$ cat src/rtl/mult_pkg.sv
// Shared definitions for the iterative multiplier: state encoding, sizing helpers
// and the parameter legality check used at elaboration.
package mult_pkg;

    typedef enum logic [1:0] {
        ST_IDLE = 2'd0,
        ST_RUN  = 2'd1,
        ST_DONE = 2'd2
    } state_e;

    function automatic int unsigned clog2(input int unsigned v);
        int unsigned r;
        int unsigned x;
        r = 0;
        x = 1;
        while (x < v) begin
            x = x << 1;
            r = r + 1;
        end
        return r;
    endfunction

    function automatic int unsigned iter_count(input int unsigned width,
                                               input int unsigned bpc);
        return width / bpc;
    endfunction

    // Counter needs at least one bit even when a single iteration suffices.
    function automatic int unsigned cnt_width(input int unsigned iter);
        return (iter > 1) ? clog2(iter) : 1;
    endfunction

    function automatic bit cfg_legal(input int unsigned width,
                                     input int unsigned bpc);
        bit bpc_ok;
        bpc_ok = (bpc == 1) || (bpc == 2) || (bpc == 4) || (bpc == 8);
        return (width >= 2) && bpc_ok && ((width % bpc) == 0);
    endfunction

endpackage

$ cat src/rtl/mult_pp_step.sv
// One partial-product step: adds the pre-shifted multiplicand times one
// multiplier chunk into the running accumulator.
module mult_pp_step
    import mult_pkg::*;
#(
    parameter int unsigned WIDTH          = 32,
    parameter int unsigned BITS_PER_CYCLE = 1
) (
    input  logic [2*WIDTH-1:0]        acc_i,
    input  logic [2*WIDTH-1:0]        mcand_i,
    input  logic [BITS_PER_CYCLE-1:0] chunk_i,
    output logic [2*WIDTH-1:0]        acc_o
);

    localparam int unsigned P_W = 2 * WIDTH;

    // Truncation to P_W is safe: the final product always fits in 2*WIDTH bits.
    always_comb begin
        acc_o = acc_i + P_W'(mcand_i * P_W'(chunk_i));
    end

endmodule

$ cat src/rtl/seq_multiplier.sv
// Iterative signed/unsigned multiplier retiring BITS_PER_CYCLE multiplier bits
// per cycle, with valid/ready handshakes on operands and product.
module seq_multiplier
    import mult_pkg::*;
#(
    parameter int unsigned WIDTH          = 32,
    parameter int unsigned BITS_PER_CYCLE = 1
) (
    input  logic                 clk,
    input  logic                 reset,
    input  logic                 in_valid,
    output logic                 in_ready,
    input  logic [WIDTH-1:0]     a,
    input  logic [WIDTH-1:0]     b,
    input  logic                 signed_mode,
    output logic                 out_valid,
    input  logic                 out_ready,
    output logic [2*WIDTH-1:0]   p,
    output logic                 busy
);

    localparam int unsigned ITER  = iter_count(WIDTH, BITS_PER_CYCLE);
    localparam int unsigned CNT_W = cnt_width(ITER);
    localparam int unsigned P_W   = 2 * WIDTH;

    if (!cfg_legal(WIDTH, BITS_PER_CYCLE)) begin : g_cfg_check
        $error("seq_multiplier: illegal WIDTH/BITS_PER_CYCLE combination");
    end

    state_e             state_q, state_d;
    logic [P_W-1:0]     mcand_q, mcand_d;
    logic [WIDTH-1:0]   mplier_q, mplier_d;
    logic [P_W-1:0]     acc_q, acc_d;
    logic [CNT_W-1:0]   cnt_q, cnt_d;
    logic               neg_q, neg_d;
    logic [P_W-1:0]     p_q, p_d;
    logic               in_ready_q, in_ready_d;
    logic               out_valid_q, out_valid_d;
    logic               busy_q, busy_d;

    logic [P_W-1:0]     acc_step;
    logic               accept;
    logic               last_iter;

    function automatic logic [WIDTH-1:0] magnitude(input logic [WIDTH-1:0] v,
                                                   input logic sm);
        return (sm && v[WIDTH-1]) ? (~v + WIDTH'(1)) : v;
    endfunction

    assign accept    = in_valid & in_ready_q;
    assign last_iter = (cnt_q == CNT_W'(ITER - 1));

    mult_pp_step #(
        .WIDTH          (WIDTH),
        .BITS_PER_CYCLE (BITS_PER_CYCLE)
    ) u_pp_step (
        .acc_i   (acc_q),
        .mcand_i (mcand_q),
        .chunk_i (mplier_q[BITS_PER_CYCLE-1:0]),
        .acc_o   (acc_step)
    );

    // State register
    always_ff @(posedge clk or posedge reset) begin
        if (reset) begin
            state_q <= ST_IDLE;
        end else begin
            state_q <= state_d;
        end
    end

    // Next-state logic
    always_comb begin
        state_d = state_q;
        case (state_q)
            ST_IDLE: if (accept)    state_d = ST_RUN;
            ST_RUN:  if (last_iter) state_d = ST_DONE;
            ST_DONE: if (out_ready) state_d = ST_IDLE;
            default:                state_d = ST_IDLE;
        endcase
    end

    // Datapath and output next values; handshake flags follow the next state.
    always_comb begin
        mcand_d     = mcand_q;
        mplier_d    = mplier_q;
        acc_d       = acc_q;
        cnt_d       = cnt_q;
        neg_d       = neg_q;
        p_d         = p_q;
        in_ready_d  = (state_d == ST_IDLE);
        out_valid_d = (state_d == ST_DONE);
        busy_d      = (state_d != ST_IDLE);
        case (state_q)
            ST_IDLE: begin
                if (accept) begin
                    mcand_d  = P_W'(magnitude(a, signed_mode));
                    mplier_d = magnitude(b, signed_mode);
                    neg_d    = signed_mode & (a[WIDTH-1] ^ b[WIDTH-1]);
                    acc_d    = '0;
                    cnt_d    = '0;
                end
            end
            ST_RUN: begin
                acc_d    = acc_step;
                mcand_d  = mcand_q << BITS_PER_CYCLE;
                mplier_d = mplier_q >> BITS_PER_CYCLE;
                cnt_d    = cnt_q + CNT_W'(1);
                if (last_iter) begin
                    p_d = neg_q ? (~acc_step + P_W'(1)) : acc_step;
                end
            end
            default: ;
        endcase
    end

    always_ff @(posedge clk or posedge reset) begin
        if (reset) begin
            mcand_q     <= '0;
            mplier_q    <= '0;
            acc_q       <= '0;
            cnt_q       <= '0;
            neg_q       <= 1'b0;
            p_q         <= '0;
            in_ready_q  <= 1'b1;
            out_valid_q <= 1'b0;
            busy_q      <= 1'b0;
        end else begin
            mcand_q     <= mcand_d;
            mplier_q    <= mplier_d;
            acc_q       <= acc_d;
            cnt_q       <= cnt_d;
            neg_q       <= neg_d;
            p_q         <= p_d;
            in_ready_q  <= in_ready_d;
            out_valid_q <= out_valid_d;
            busy_q      <= busy_d;
        end
    end

    assign in_ready  = in_ready_q;
    assign out_valid = out_valid_q;
    assign p         = p_q;
    assign busy      = busy_q;

endmodule

$ cat config.mk
export PLATFORM = asap7
export DESIGN_NAME = seq_multiplier
export DESIGN_NICKNAME = d
export VERILOG_FILES = /design/src/rtl/mult_pkg.sv /design/src/rtl/mult_pp_step.sv /design/src/rtl/seq_multiplier.sv
export SDC_FILE = /design/constraint.sdc
export NUM_CORES = 1
export LEC_CHECK = 0
export BUFFER_PORTS_ARGS = -buffer_cell BUFx2_ASAP7_75t_R
export CAP_MARGIN = 20
export CORE_MARGIN = 2
export CORE_UTILIZATION = 40
export CORNER = WC
export CTS_BUF_LIST = BUFx2_ASAP7_75t_R BUFx4_ASAP7_75t_R BUFx8_ASAP7_75t_R
export DETAILED_ROUTE_END_ITERATION = 8
export PLACE_DENSITY = 0.64
export SYNTH_ARGS = -nofsm -noshare
export SYNTH_HDL_FRONTEND = slang
export SYNTH_SLANG_ARGS = --single-unit
export TNS_END_PERCENT = 30
$ cat constraint.sdc
# times in ps, capacitances in fF
create_clock -name clk -period 3070 [get_ports clk]
set_clock_uncertainty 15 [all_clocks]
set_input_delay 153.5 -clock clk [delete_from_list [all_inputs] [get_ports clk]]
set_output_delay 153.5 -clock clk [all_outputs]
set_load 2 [all_outputs]
### Yosys cells after proc, flatten, opt, wreduce, memory -nomap -nowiden

Index checks and enable logic that the tools add are counted.

| word-level totals | value |
|---|---|
| register bits after elaboration | 235 |
| input bits | 69 |
| logic and storage cells | 51 |

| cells by class | value |
|---|---|
| add/subtract/negate cells | 5 |
| $mul | 1 |
| eq/ne operators | 5 |
| muxes and demuxes | 15 |
| bitwise gates (word level) | 6 |
| reductions and logical operators | 9 |

Operators with widths:

| kind | count |
|---|---|
| $pmux 64 s2 | 2 |
| $mux 64 | 3 |
| $mux 32 | 3 |
| $add 32x1->32 const B | 2 |
| $add 64x1->64 const B | 1 |
| $add 64x64->64 | 1 |
| $mul 64x1->64 | 1 |
| $not 32->32 | 2 |
| $not 64->64 | 1 |
| $pmux 32 s2 | 1 |
| $pmux 5 s2 | 1 |
| $mux 2 | 3 |
| $pmux 2 s3 | 1 |
| $reduce_and 2->1 | 3 |
| $add 5x1->5 const B | 1 |
| $eq 5x5->1 const B | 1 |
| $mux 5 | 1 |
| $eq 2x2->1 const B | 2 |
| $logic_not 2->1 | 2 |
| $reduce_bool 2->1 | 2 |
| $and 1x1->1 | 2 |
| $eq 2x1->1 const B | 1 |
| $logic_and 1x1->1 | 2 |
| $ne 2x2->1 const B | 1 |
| $xor 1x1->1 | 1 |

### Depth between registers and ports, before layout

Gate-level depths: netlist (run 1).

| logic depth | value |
|---|---|
| depth after elaboration | 5 |
| mapped depth | 24 |
| gate-level depth less buffers | 17 |

### Hierarchy

A second synthesis (run 1) with hierarchy kept.

| second synthesis, totals | value |
|---|---|
| cell total of the unflattened synthesis | 2689 |
| area, all modules | 331.564 um2 |

By module, submodules not included:

| module | times used | cells an instance | area each (um2) |
|---|---|---|---|
| seq_multiplier | 1 | 1468 | 204.135 |
| mult_pp_step | 1 | 1221 | 127.429 |

### Least setup slack after synthesis (run 1)

Ideal clock, no wire load.

| path | value |
|---|---|
| path type | register to register |
| from | register mplier_q[0] |
| to | register p_q[56] (netlist: p[56]) |
| setup time | 36.8 ps |
| arrival | 1348.9 ps |
| data required time | 3018.2 ps |
| setup slack | 1669.3 ps |
| cell stages (with the launch flop) | 24 |
| period minus slack after synthesis | 1400.7 ps |
| cells stage by stage | DFFASRHQNx1 > BUFx6f > BUFx2 > BUFx3 > BUFx2 > BUFx2 > BUFx2 > BUFx2 > NOR2x1 > FAx1 > AOI221x1 > AO221x1 > AO221x1 > BUFx2 > AO21x1 > XNOR2x2 > AND5x1 > AND5x1 > AND4x1 > AND3x1 > AO31x2 > OA211x2 > XNOR2x2 > AOI21x1 |

| on the way | value |
|---|---|
| cells in the longest elaborated chain, start to end | 5 |

RTL lines:

| what | RTL line | text |
|---|---|---|
| from (decl) | seq_multiplier.sv:32 | `logic [WIDTH-1:0] mplier_q, mplier_d;` |
| from (signal assigned) | seq_multiplier.sv:130 | `mplier_q <= mplier_d;` |
| $mul 64x1->64 (*) | mult_pp_step.sv:19 | `acc_o = acc_i + P_W'(mcand_i * P_W'(chunk_i));` |
| $add 64x64->64 (*) | mult_pp_step.sv:19 |  |
| $not 64->64 | seq_multiplier.sv:110 | `p_d = neg_q ? (~acc_step + P_W'(1)) : acc_step;` |
| $add 64x1->64 | seq_multiplier.sv:110 |  |
| $mux 64 (*) | seq_multiplier.sv:110 |  |
| to (signal assigned) | seq_multiplier.sv:134 | `p_q <= p_d;` |
| to (decl) | seq_multiplier.sv:36 | `logic [P_W-1:0] p_q, p_d;` |

Mark *: on every way between the ends. The rest lies on a longest branch, timed or not.
A chain may end at the register's enable or synchronous reset.

### Worst setup path after layout (run 1)

| path | value |
|---|---|
| from | register mplier_q[0] |
| to | register p_q[61] (netlist: p[61]) |

The elaborated chain is that of the path after synthesis.

==> results of run 1 <==
-- cell families (layout without fill, tap and decap cells) --
kind of cell,after synthesis,after routing,synth area share [%]
flip-flops,234,234,25.9
XOR/XNOR,297,297,13.9
adder cells (fa/ha/maj),29,29,1.13
AO/OA/AOI/OAI,839,839,31.3
other,1,234,0.0128
buffers and inverters,419,413,7.32
AND/OR/NAND/NOR,741,741,20.4
-- layout by cell type (no fill, tap or decap), types with 56 or more instances in the layout --
cell type	netlist	routed
DFFASRHQNx1	234	234
TIEHIx1	1	234
AO21x1	224	224
XNOR2x2	202	202
INVx1	200	198
AND2x2	173	173
BUFx2	208	148
OA21x2	133	133
AND3x1	110	110
NOR2x1	109	109
NAND2x1	107	107
OAI22x1	103	103
XOR2x2	92	92
AO31x2	61	61
OAI21x1	56	56
-- sequential cells by signal (all words and copies together) (netlist names), 5 cells and up --
signal and flops:
acc_q 64, mcand_q 64, p 64, mplier_q 32
cnt_q 5
-- worst max-delay path by stage --
stage / from / to / slack [ps] / cells after the start
CTS: mplier_q[0] / p[61] / 1708 / 17
global route: mplier_q[0] / p[61] / 1643 / 17
global placement: mplier_q[0] / p[61] / 1725 / 17
floorplan: reset / in_ready / 1483 / 1
detailed placement: mplier_q[0] / p[61] / 1711 / 17
finish: mplier_q[0] / p[61] / 1664 / 17
-- layout make-up --
class                   instances  share of cell area, %
clock buffers                  48                   2.11
inverters                     200                   2.42
well taps                     268                   2.15
repair buffers                155                   3.24
multi-input cells            1906                   62.7
tie cells                     234                   2.81
flip-flops and latches        234                   24.4
clock inverters                10                  0.188
-- per-layer routing --
| metal | part of all wire (%) | track usage (%) | up-vias |
|---|---|---|---|
| M1 | - | - | 9275 |
| M2 | 39 | 22.0 | 14600 |
| M3 | 46 | 17.0 | 1663 |
| M4 | 12 | 2.60 | 170 |
| M5 | 3.0 | 1.91 | 0 |
| M6 | 0 | 0 | 0 |
| M7 | 0 | 0 | - |
-- power by group --
part	leakage [nW]	internal [mW]	switching (mW)	total, mW
Sequential	478	0.101	0.0530	0.155
Clock	151	0.0378	0.0274	0.0654
Combinational	3320	0.180	0.190	0.374
Total	3950	0.319	0.271	0.594
-- worst max-delay path: cells and delay by family, from the launching register on --
family	cells	cell delay (ps)
AO/OA/AOI/OAI	6	279
XOR/XNOR	2	97
buffers and inverters	3	388
flip-flops	1	116
AND/OR/NAND/NOR	6	403
==> results.toml, run 1 <==
[drt]
routed-wl-m3_microns = 3970
wl_per_cell_microns = 2.80
avgViaCountPerCell = 8.40
m4_length_microns = 1030
drc = 0
drtIter0Drc = 639
dr.pass1.iters = 4
finalWirelength_microns = 8570
detail-route-antenna-nets = 0
m2Wirelength_microns = 3310
vias = 25700

[timing]
max_freq_mhz = 711
slew_headroom_pct = 14.3
finalHoldViolations = 0
rsz0062_at_grt = "no"
finalSetupViolations = 0
worstMarginPinSlew_ps = 274
fin_crit_ps = 1406
slew_violations = 0
fin_ws_ps = 1664
period_share_pct = 45.8
tns_ps = 0
timing.hold.ws_ps = 60.4

[yosys]
synth_area_sq_um = 342
yosysTopAreaCellShare_pct = 25.9
ys_types = 43
synth_area_leaders = "DFFASRHQNx1 (26%), XNOR2x2 (9.5%), AO21x1 (5.7%)"
avgSynthCellArea_sq_um = 0.134
async_flop_share_pct = 100
ys_seq_elements = 234
synth_area_leader_cell = "DFFASRHQNx1"
post-synth-top-count-cell = "DFFASRHQNx1"
ys_seq_area_share_pct = 25.9
synthTopCellsByCount = "DFFASRHQNx1 (234), AO21x1 (224), BUFx2 (208)"
syn_inst = 2560
synth-main-ff-cell = "DFFASRHQNx1"
yosysWarnings = 1

[outcome]
status = "completed"

[cells_and_area]
fin_area_sq_um = 364
areaGrowthSynthToFinish_pct = 6.41
fill_cells = 4053
antennaDiodeCount = 0
multi_input_area_sq_um = 229
drive_gt1_share_pct = 38.0
seq_area_sq_um = 88.7
finalNonFillerCells = 3055
nNetsFinal = 2836
final_util_pct = 43.2

[global_route]
grtUsageTotal_pct = 8.91
grt_pass1_vias = 22400
grt_pass1_wl_microns = 12800
grt_max_degree = 90
overflow = 0

[clocking]
clk_pin_slew_ps = 24
cts_buffer_depth = 3
cts_tree = "done"
cts_root_buf = "BUFx8"
cts_sinks = 234
cts_buffers = 35
ctsHtreeMaxLevel = 2
postCtsSetupBuffers = 0
clk_latency_ps = 121
cts-resized-gates = 0
cts-hold-fix-buffers = 0

[floorplan]
start_util_pct = 40.6
core_area_sq_um = 842
die_width_microns = 33.3
dieArea_sq_um = 1110
row_count = 107
fp.dieH_microns = 33.3
io_pins = 136

[placed_design]
pre_cts_slack_ps = 1711
io_buffers = 135
place_area_sq_um = 356
place_hpwl_microns = 6740
dp_cells = 2997
gp_congestion = 0.610

[worst_setup_path]
crit_slowest_cell = "BUFx3"
worst_ep_arrival_time_ps = 1480
worstReg2RegStart = "mplier_q[0]"
max_stage_delay_ps = 153
path_cells = "BUFx5, BUFx6f, BUFx3, NOR2x1, XNOR2x2, AO32x1, AND4x1, AND5x1, AND4x1, AO211x2, AO22x1, AND5x1, AND5x1, AO21x1, OA211x2, XOR2x2, AO21x1"
path_max_fanout = 69
path_class = "flip-flop to flip-flop"
cp.required_ps = 3144
r2r_setup_slack_ps = 1664
cpMostUsedCell = "AND5x1"
reg2reg_depth = 17
cp-end-kind = "flip-flop"
r2r-end = "p[61]"
start_kind = "flip-flop"

[pwr]
power_mw = 0.594
max-vdd-ir-drop_v = 0.000516
cellLeakagePower_nw = 3950
p_per_area_nw_per_um2 = 1630

[job]
drv_cap = 0

[min_path]
worstHoldPathType = "input port to asynchronous set/reset pin"
No activity file was read; power rests on OpenSTA's default activity.
==> inputs of run 2 (changes only) <==
Clock period 3070 ps to 1402 ps, I/O delays scaled along.
==> results.toml, run 2 (same netlist as run 1, synthesis figures left out) <==
[drt]
avgViaCountPerCell = 8.41
finalWirelength_microns = 8610
wl_per_cell_microns = 2.79
detail-route-antenna-nets = 0
dr.pass1.iters = 6
vias = 25900
drc = 0
drtIter0Drc = 720

[placed_design]
pre_cts_slack_ps = 233
place_hpwl_microns = 6700
io_buffers = 135
gp_congestion = 0.598

[worst_setup_path]
reg2reg_depth = 16
r2r-end = "p[61]"
max_stage_delay_ps = 115
cp-end-kind = "flip-flop"
path_cells = "BUFx5, BUFx5, NOR2x1, XNOR2x2, AO32x1, AND4x1, AND5x1, AND4x1, AO211x2, AO22x1, AND5x1, AND5x1, AO21x1, OA211x2, XOR2x2, AO21x1"
crit_slowest_cell = "BUFx5"
worst_ep_arrival_time_ps = 1278
path_buf_inv = 2
path_max_fanout = 55
crit_family = "simple AND/OR/NAND/NOR gates"
start_kind = "flip-flop"
cpMostUsedCell = "AND5x1"
path_class = "flip-flop to flip-flop"
cp.required_ps = 1475
r2r_setup_slack_ps = 197
worstReg2RegStart = "mplier_q[0]"

[clocking]
cts-resized-gates = 0
cts-hold-fix-buffers = 24
clk_latency_ps = 122
cts_buffer_depth = 3
ctsHtreeMaxLevel = 2
clk_pin_slew_ps = 21
cts_tree = "done"
postCtsSetupBuffers = 0
cts_buffers = 35
cts_sinks = 234
cts_root_buf = "BUFx8"

[global_route]
grt_pass1_wl_microns = 12900
grt_max_degree = 80
grtUsageTotal_pct = 8.94
overflow = 0
grt_pass1_vias = 22600

[timing]
slew_violations = 0
slew_headroom_pct = 6.87
worstMarginPinSlew_ps = 298
finalHoldViolations = 0
fin_ws_ps = 197
finalSetupViolations = 0
max_freq_mhz = 830
rsz0062_at_grt = "no"
fin_crit_ps = 1205
tns_ps = 0
period_share_pct = 86.0

[job]
drv_cap = 0

[floorplan]
start_util_pct = 40.6
core_area_sq_um = 842
row_count = 107
fp.dieH_microns = 33.3
dieArea_sq_um = 1110
io_pins = 136
die_width_microns = 33.3

[cells_and_area]
drive_gt1_share_pct = 38.7
areaGrowthSynthToFinish_pct = 7.02
antennaDiodeCount = 0
final_cell_mix = "DFFASRHQNx1 (234), TIEHIx1 (234), AO21x1 (224)"
nNetsFinal = 2865

[pwr]
cellLeakagePower_nw = 3980
max-vdd-ir-drop_v = 0.00128
p_per_area_nw_per_um2 = 3540

[min_path]
min_to = "mcand_q[25]"
min_path_cells = 4
worstHoldPathType = "input port to flip-flop"
min-delay-start = "a[25]"

[outcome]
status = "completed"
run 2: through the flow:
stage / area, sq um / std cells / power, mW / util [%] / hold WS (ps)
2_1_floorplan: 353 / 2793 / 1.06 / - / 63.5
3_3_place_gp: 356 / 2999 / 1.14 / 42.3 / 66.2
3_5_place_dp: 356 / 2999 / 1.15 / 42.3 / 66.5
4_1_cts: 366 / 3082 / 1.29 / 43.5 / 0.287
5_1_grt: 366 / 3085 / 1.35 / 43.5 / 0.0626
6_report: 366 / 3085 / 1.30 / 43.5 / 6.40
run 2: routing by layer:
metal | vias to the layer above | global-route usage, % | wire length (microns)
M1 | 9332 | - | -
M2 | 14700 | 21.9 | 3320
M3 | 1713 | 16.9 | 3990
M4 | 163 | 2.72 | 1010
M5 | 0 | 2.21 | 279
M6 | 0 | 0 | 0
M7 | - | 0 | 0
run 2: worst register-to-register path: stages, from the launching register on:
cell and delay, ps:
DFFASRHQNx1 102, BUFx5 109, BUFx5 127, NOR2x1 113, XNOR2x2 60, AO32x1 53
AND4x1 66, AND5x1 66, AND4x1 61, AO211x2 44, AO22x1 71, AND5x1 75
AND5x1 65, AO21x1 40, OA211x2 46, XOR2x2 36, AO21x1 26
run 2: how the worst max path moves through the flow:
stage | cells after the start | startpoint | slack [ps] | end
global route | 16 | mplier_q[0] | 181 | p[61]
global placement | 16 | mplier_q[0] | 249 | p[61]
detailed placement | 16 | mplier_q[0] | 233 | p[61]
floorplan | 23 | mplier_q[0] | 1 | p[56]
CTS | 16 | mplier_q[0] | 231 | p[61]
finish | 16 | mplier_q[0] | 197 | p[61]
run 2: where the power goes:
group / switching, mW / leakage, nW / internal (mW) / total, mW
clock: 0.0618 / 149 / 0.0803 / 0.142
combinational: 0.419 / 3350 / 0.397 / 0.819
sequential: 0.115 / 478 / 0.221 / 0.337
total: 0.596 / 3980 / 0.698 / 1.30
run 2: cell type report:
| cell class | instances | area, sq um |
|---|---|---|
| well taps | 268 | 7.81 |
| clock inverters | 12 | 0.875 |
| multi-input cells | 1906 | 229 |
| tie cells | 234 | 10.2 |
| inverters | 200 | 8.84 |
| repair buffers | 184 | 14.0 |
| fillers | 4153 | 476 |
| flip-flops and latches | 234 | 88.7 |
| clock buffers | 47 | 7.41 |
==> inputs of run 3 (changes only) <==
Settings changed: CORE_MARGIN 2 to 1.2.
==> results.toml, run 3 (same netlist as run 1, synthesis figures left out) <==
[worst_setup_path]
start_kind = "flip-flop"
cp.required_ps = 1481
cp-end-kind = "flip-flop"
path_class = "flip-flop to flip-flop"
worst_ep_arrival_time_ps = 1300
path_max_fanout = 81
reg2reg_depth = 17

[floorplan]
start_util_pct = 40.6
core_area_sq_um = 842
dieArea_sq_um = 1000
fp.dieH_microns = 31.7
io_pins = 136
die_width_microns = 31.7
row_count = 107

[drt]
vias = 26000
wl_per_cell_microns = 2.74
avgViaCountPerCell = 8.35
drc = 0
drtIter0Drc = 621
dr.pass1.iters = 6
detail-route-antenna-nets = 0
finalWirelength_microns = 8550

[timing]
fin_crit_ps = 1221
finalSetupViolations = 0
max_freq_mhz = 819
slew_violations = 0
rsz0062_at_grt = "no"
finalHoldViolations = 0
timing.hold.ws_ps = 9.83
period_share_pct = 87.1
slew_headroom_pct = 5.23
worstMarginPinSlew_ps = 303
tns_ps = 0
fin_ws_ps = 181

[cells_and_area]
seq_area_sq_um = 88.7
fill_cells = 4144
areaGrowthSynthToFinish_pct = 7.76
drive_gt1_share_pct = 39.5
antennaDiodeCount = 0
nNetsFinal = 2904
multi_input_area_sq_um = 229
final_cell_mix = "DFFASRHQNx1 (234), TIEHIx1 (234), AO21x1 (224)"
final_util_pct = 43.8

[clocking]
ctsHtreeMaxLevel = 1
cts_sinks = 234
cts_buffer_depth = 3
cts-resized-gates = 0
clk_latency_ps = 128
cts_tree = "done"
cts_buffers = 31
cts_root_buf = "BUFx8"
clk_pin_slew_ps = 23

[pwr]
internal-power_mw = 0.695
power_frac_seq_pct = 26.0
clkPwrFrac_pct = 10.4
max-vdd-ir-drop_v = 0.00128
cellLeakagePower_nw = 4010
combPwrFrac_pct = 63.6
p_switching_mw = 0.593
p_per_area_nw_per_um2 = 3500
p_sw_share_pct = 45.9

[min_path]
min_path_cells = 4
worstHoldPathType = "input port to flip-flop"

[global_route]
overflow = 0
grt_pass1_vias = 22700
grtUsageTotal_pct = 9.89
grt_max_degree = 93
grt_pass1_wl_microns = 12800

[placed_design]
io_buffers = 135
pre_cts_slack_ps = 232
gp_congestion = 0.620
place_hpwl_microns = 6640

[job]
drv_cap = 0

[outcome]
status = "completed"
run 3: cell type report:
| cell class | instances | area share (%) |
|---|---|---|
| clock inverter | 7 | 0.142 |
| inverter | 200 | 2.40 |
| multi-input combinational | 1906 | 62.0 |
| tap | 268 | 2.12 |
| clock buffer | 45 | 1.94 |
| sequential | 234 | 24.0 |
| timing repair buffer | 227 | 4.63 |
| tie | 234 | 2.77 |
run 3: power groups by stage:
| stage | registers, mW | clock network [mW] | logic (mW) |
|---|---|---|---|
| floorplan | 0.256 | 0 | 0.801 |
| global placement | 0.335 | 0 | 0.805 |
| detailed placement | 0.336 | 0 | 0.813 |
| CTS | 0.334 | 0.137 | 0.817 |
| global route | 0.342 | 0.144 | 0.855 |
| finish | 0.336 | 0.135 | 0.821 |
run 3: critical path: stages, from the launching register on:
cell and delay (ps):
DFFASRHQNx1 109, BUFx5 86, BUFx6f 88, BUFx2 132, NOR2x1 47, NAND2x1 30
AOI21x1 26, OR2x2 49, AND5x1 60, AND4x1 59, AO211x2 42, AO22x1 71
AND5x1 74, AND5x1 67, AO21x1 41, OA211x2 46, XOR2x2 35, AO21x1 26
run 3: worst paths after layout:
check	start	to	slack (ps)
min	signed_mode	mplier_q[31]	10
max	mplier_q[0]	p[61]	181
min in group asynchronous	reset	mplier_q[6]	26
max reg2reg	mplier_q[0]	p[61]	181
min reg2reg	mplier_q[15]	mplier_q[15]	66
max in group asynchronous	reset	acc_q[49]	942
run 3: repair_timing:
action | 4_1_cts | 5_1_grt
hold buffers | 68 | 3
setup buffers | 0 | 0
endpoints found under the setup margin | 0 | 0
endpoints found under the hold margin | 126 | 5
run 3: stage by stage:
| stage | std cells | instance area (sq um) | total power [mW] |
|---|---|---|---|
| CTS | 3118 | 369 | 1.29 |
| global route | 3121 | 369 | 1.34 |
| detailed placement | 2998 | 356 | 1.15 |
| floorplan | 2793 | 353 | 1.06 |
| global placement | 2998 | 356 | 1.14 |
| finish | 3121 | 369 | 1.29 |
run 3: routing by layer:
layer	vias to the layer above	routed length (microns)	share of wire, %	track usage (%)
M1	9409	-	-	-
M2	14800	3340	39	24.6
M3	1706	3980	47	19.1
M4	170	1020	12	2.92
M5	0	211	2.5	1.71
M6	0	0	0	0
M7	-	0	0	0
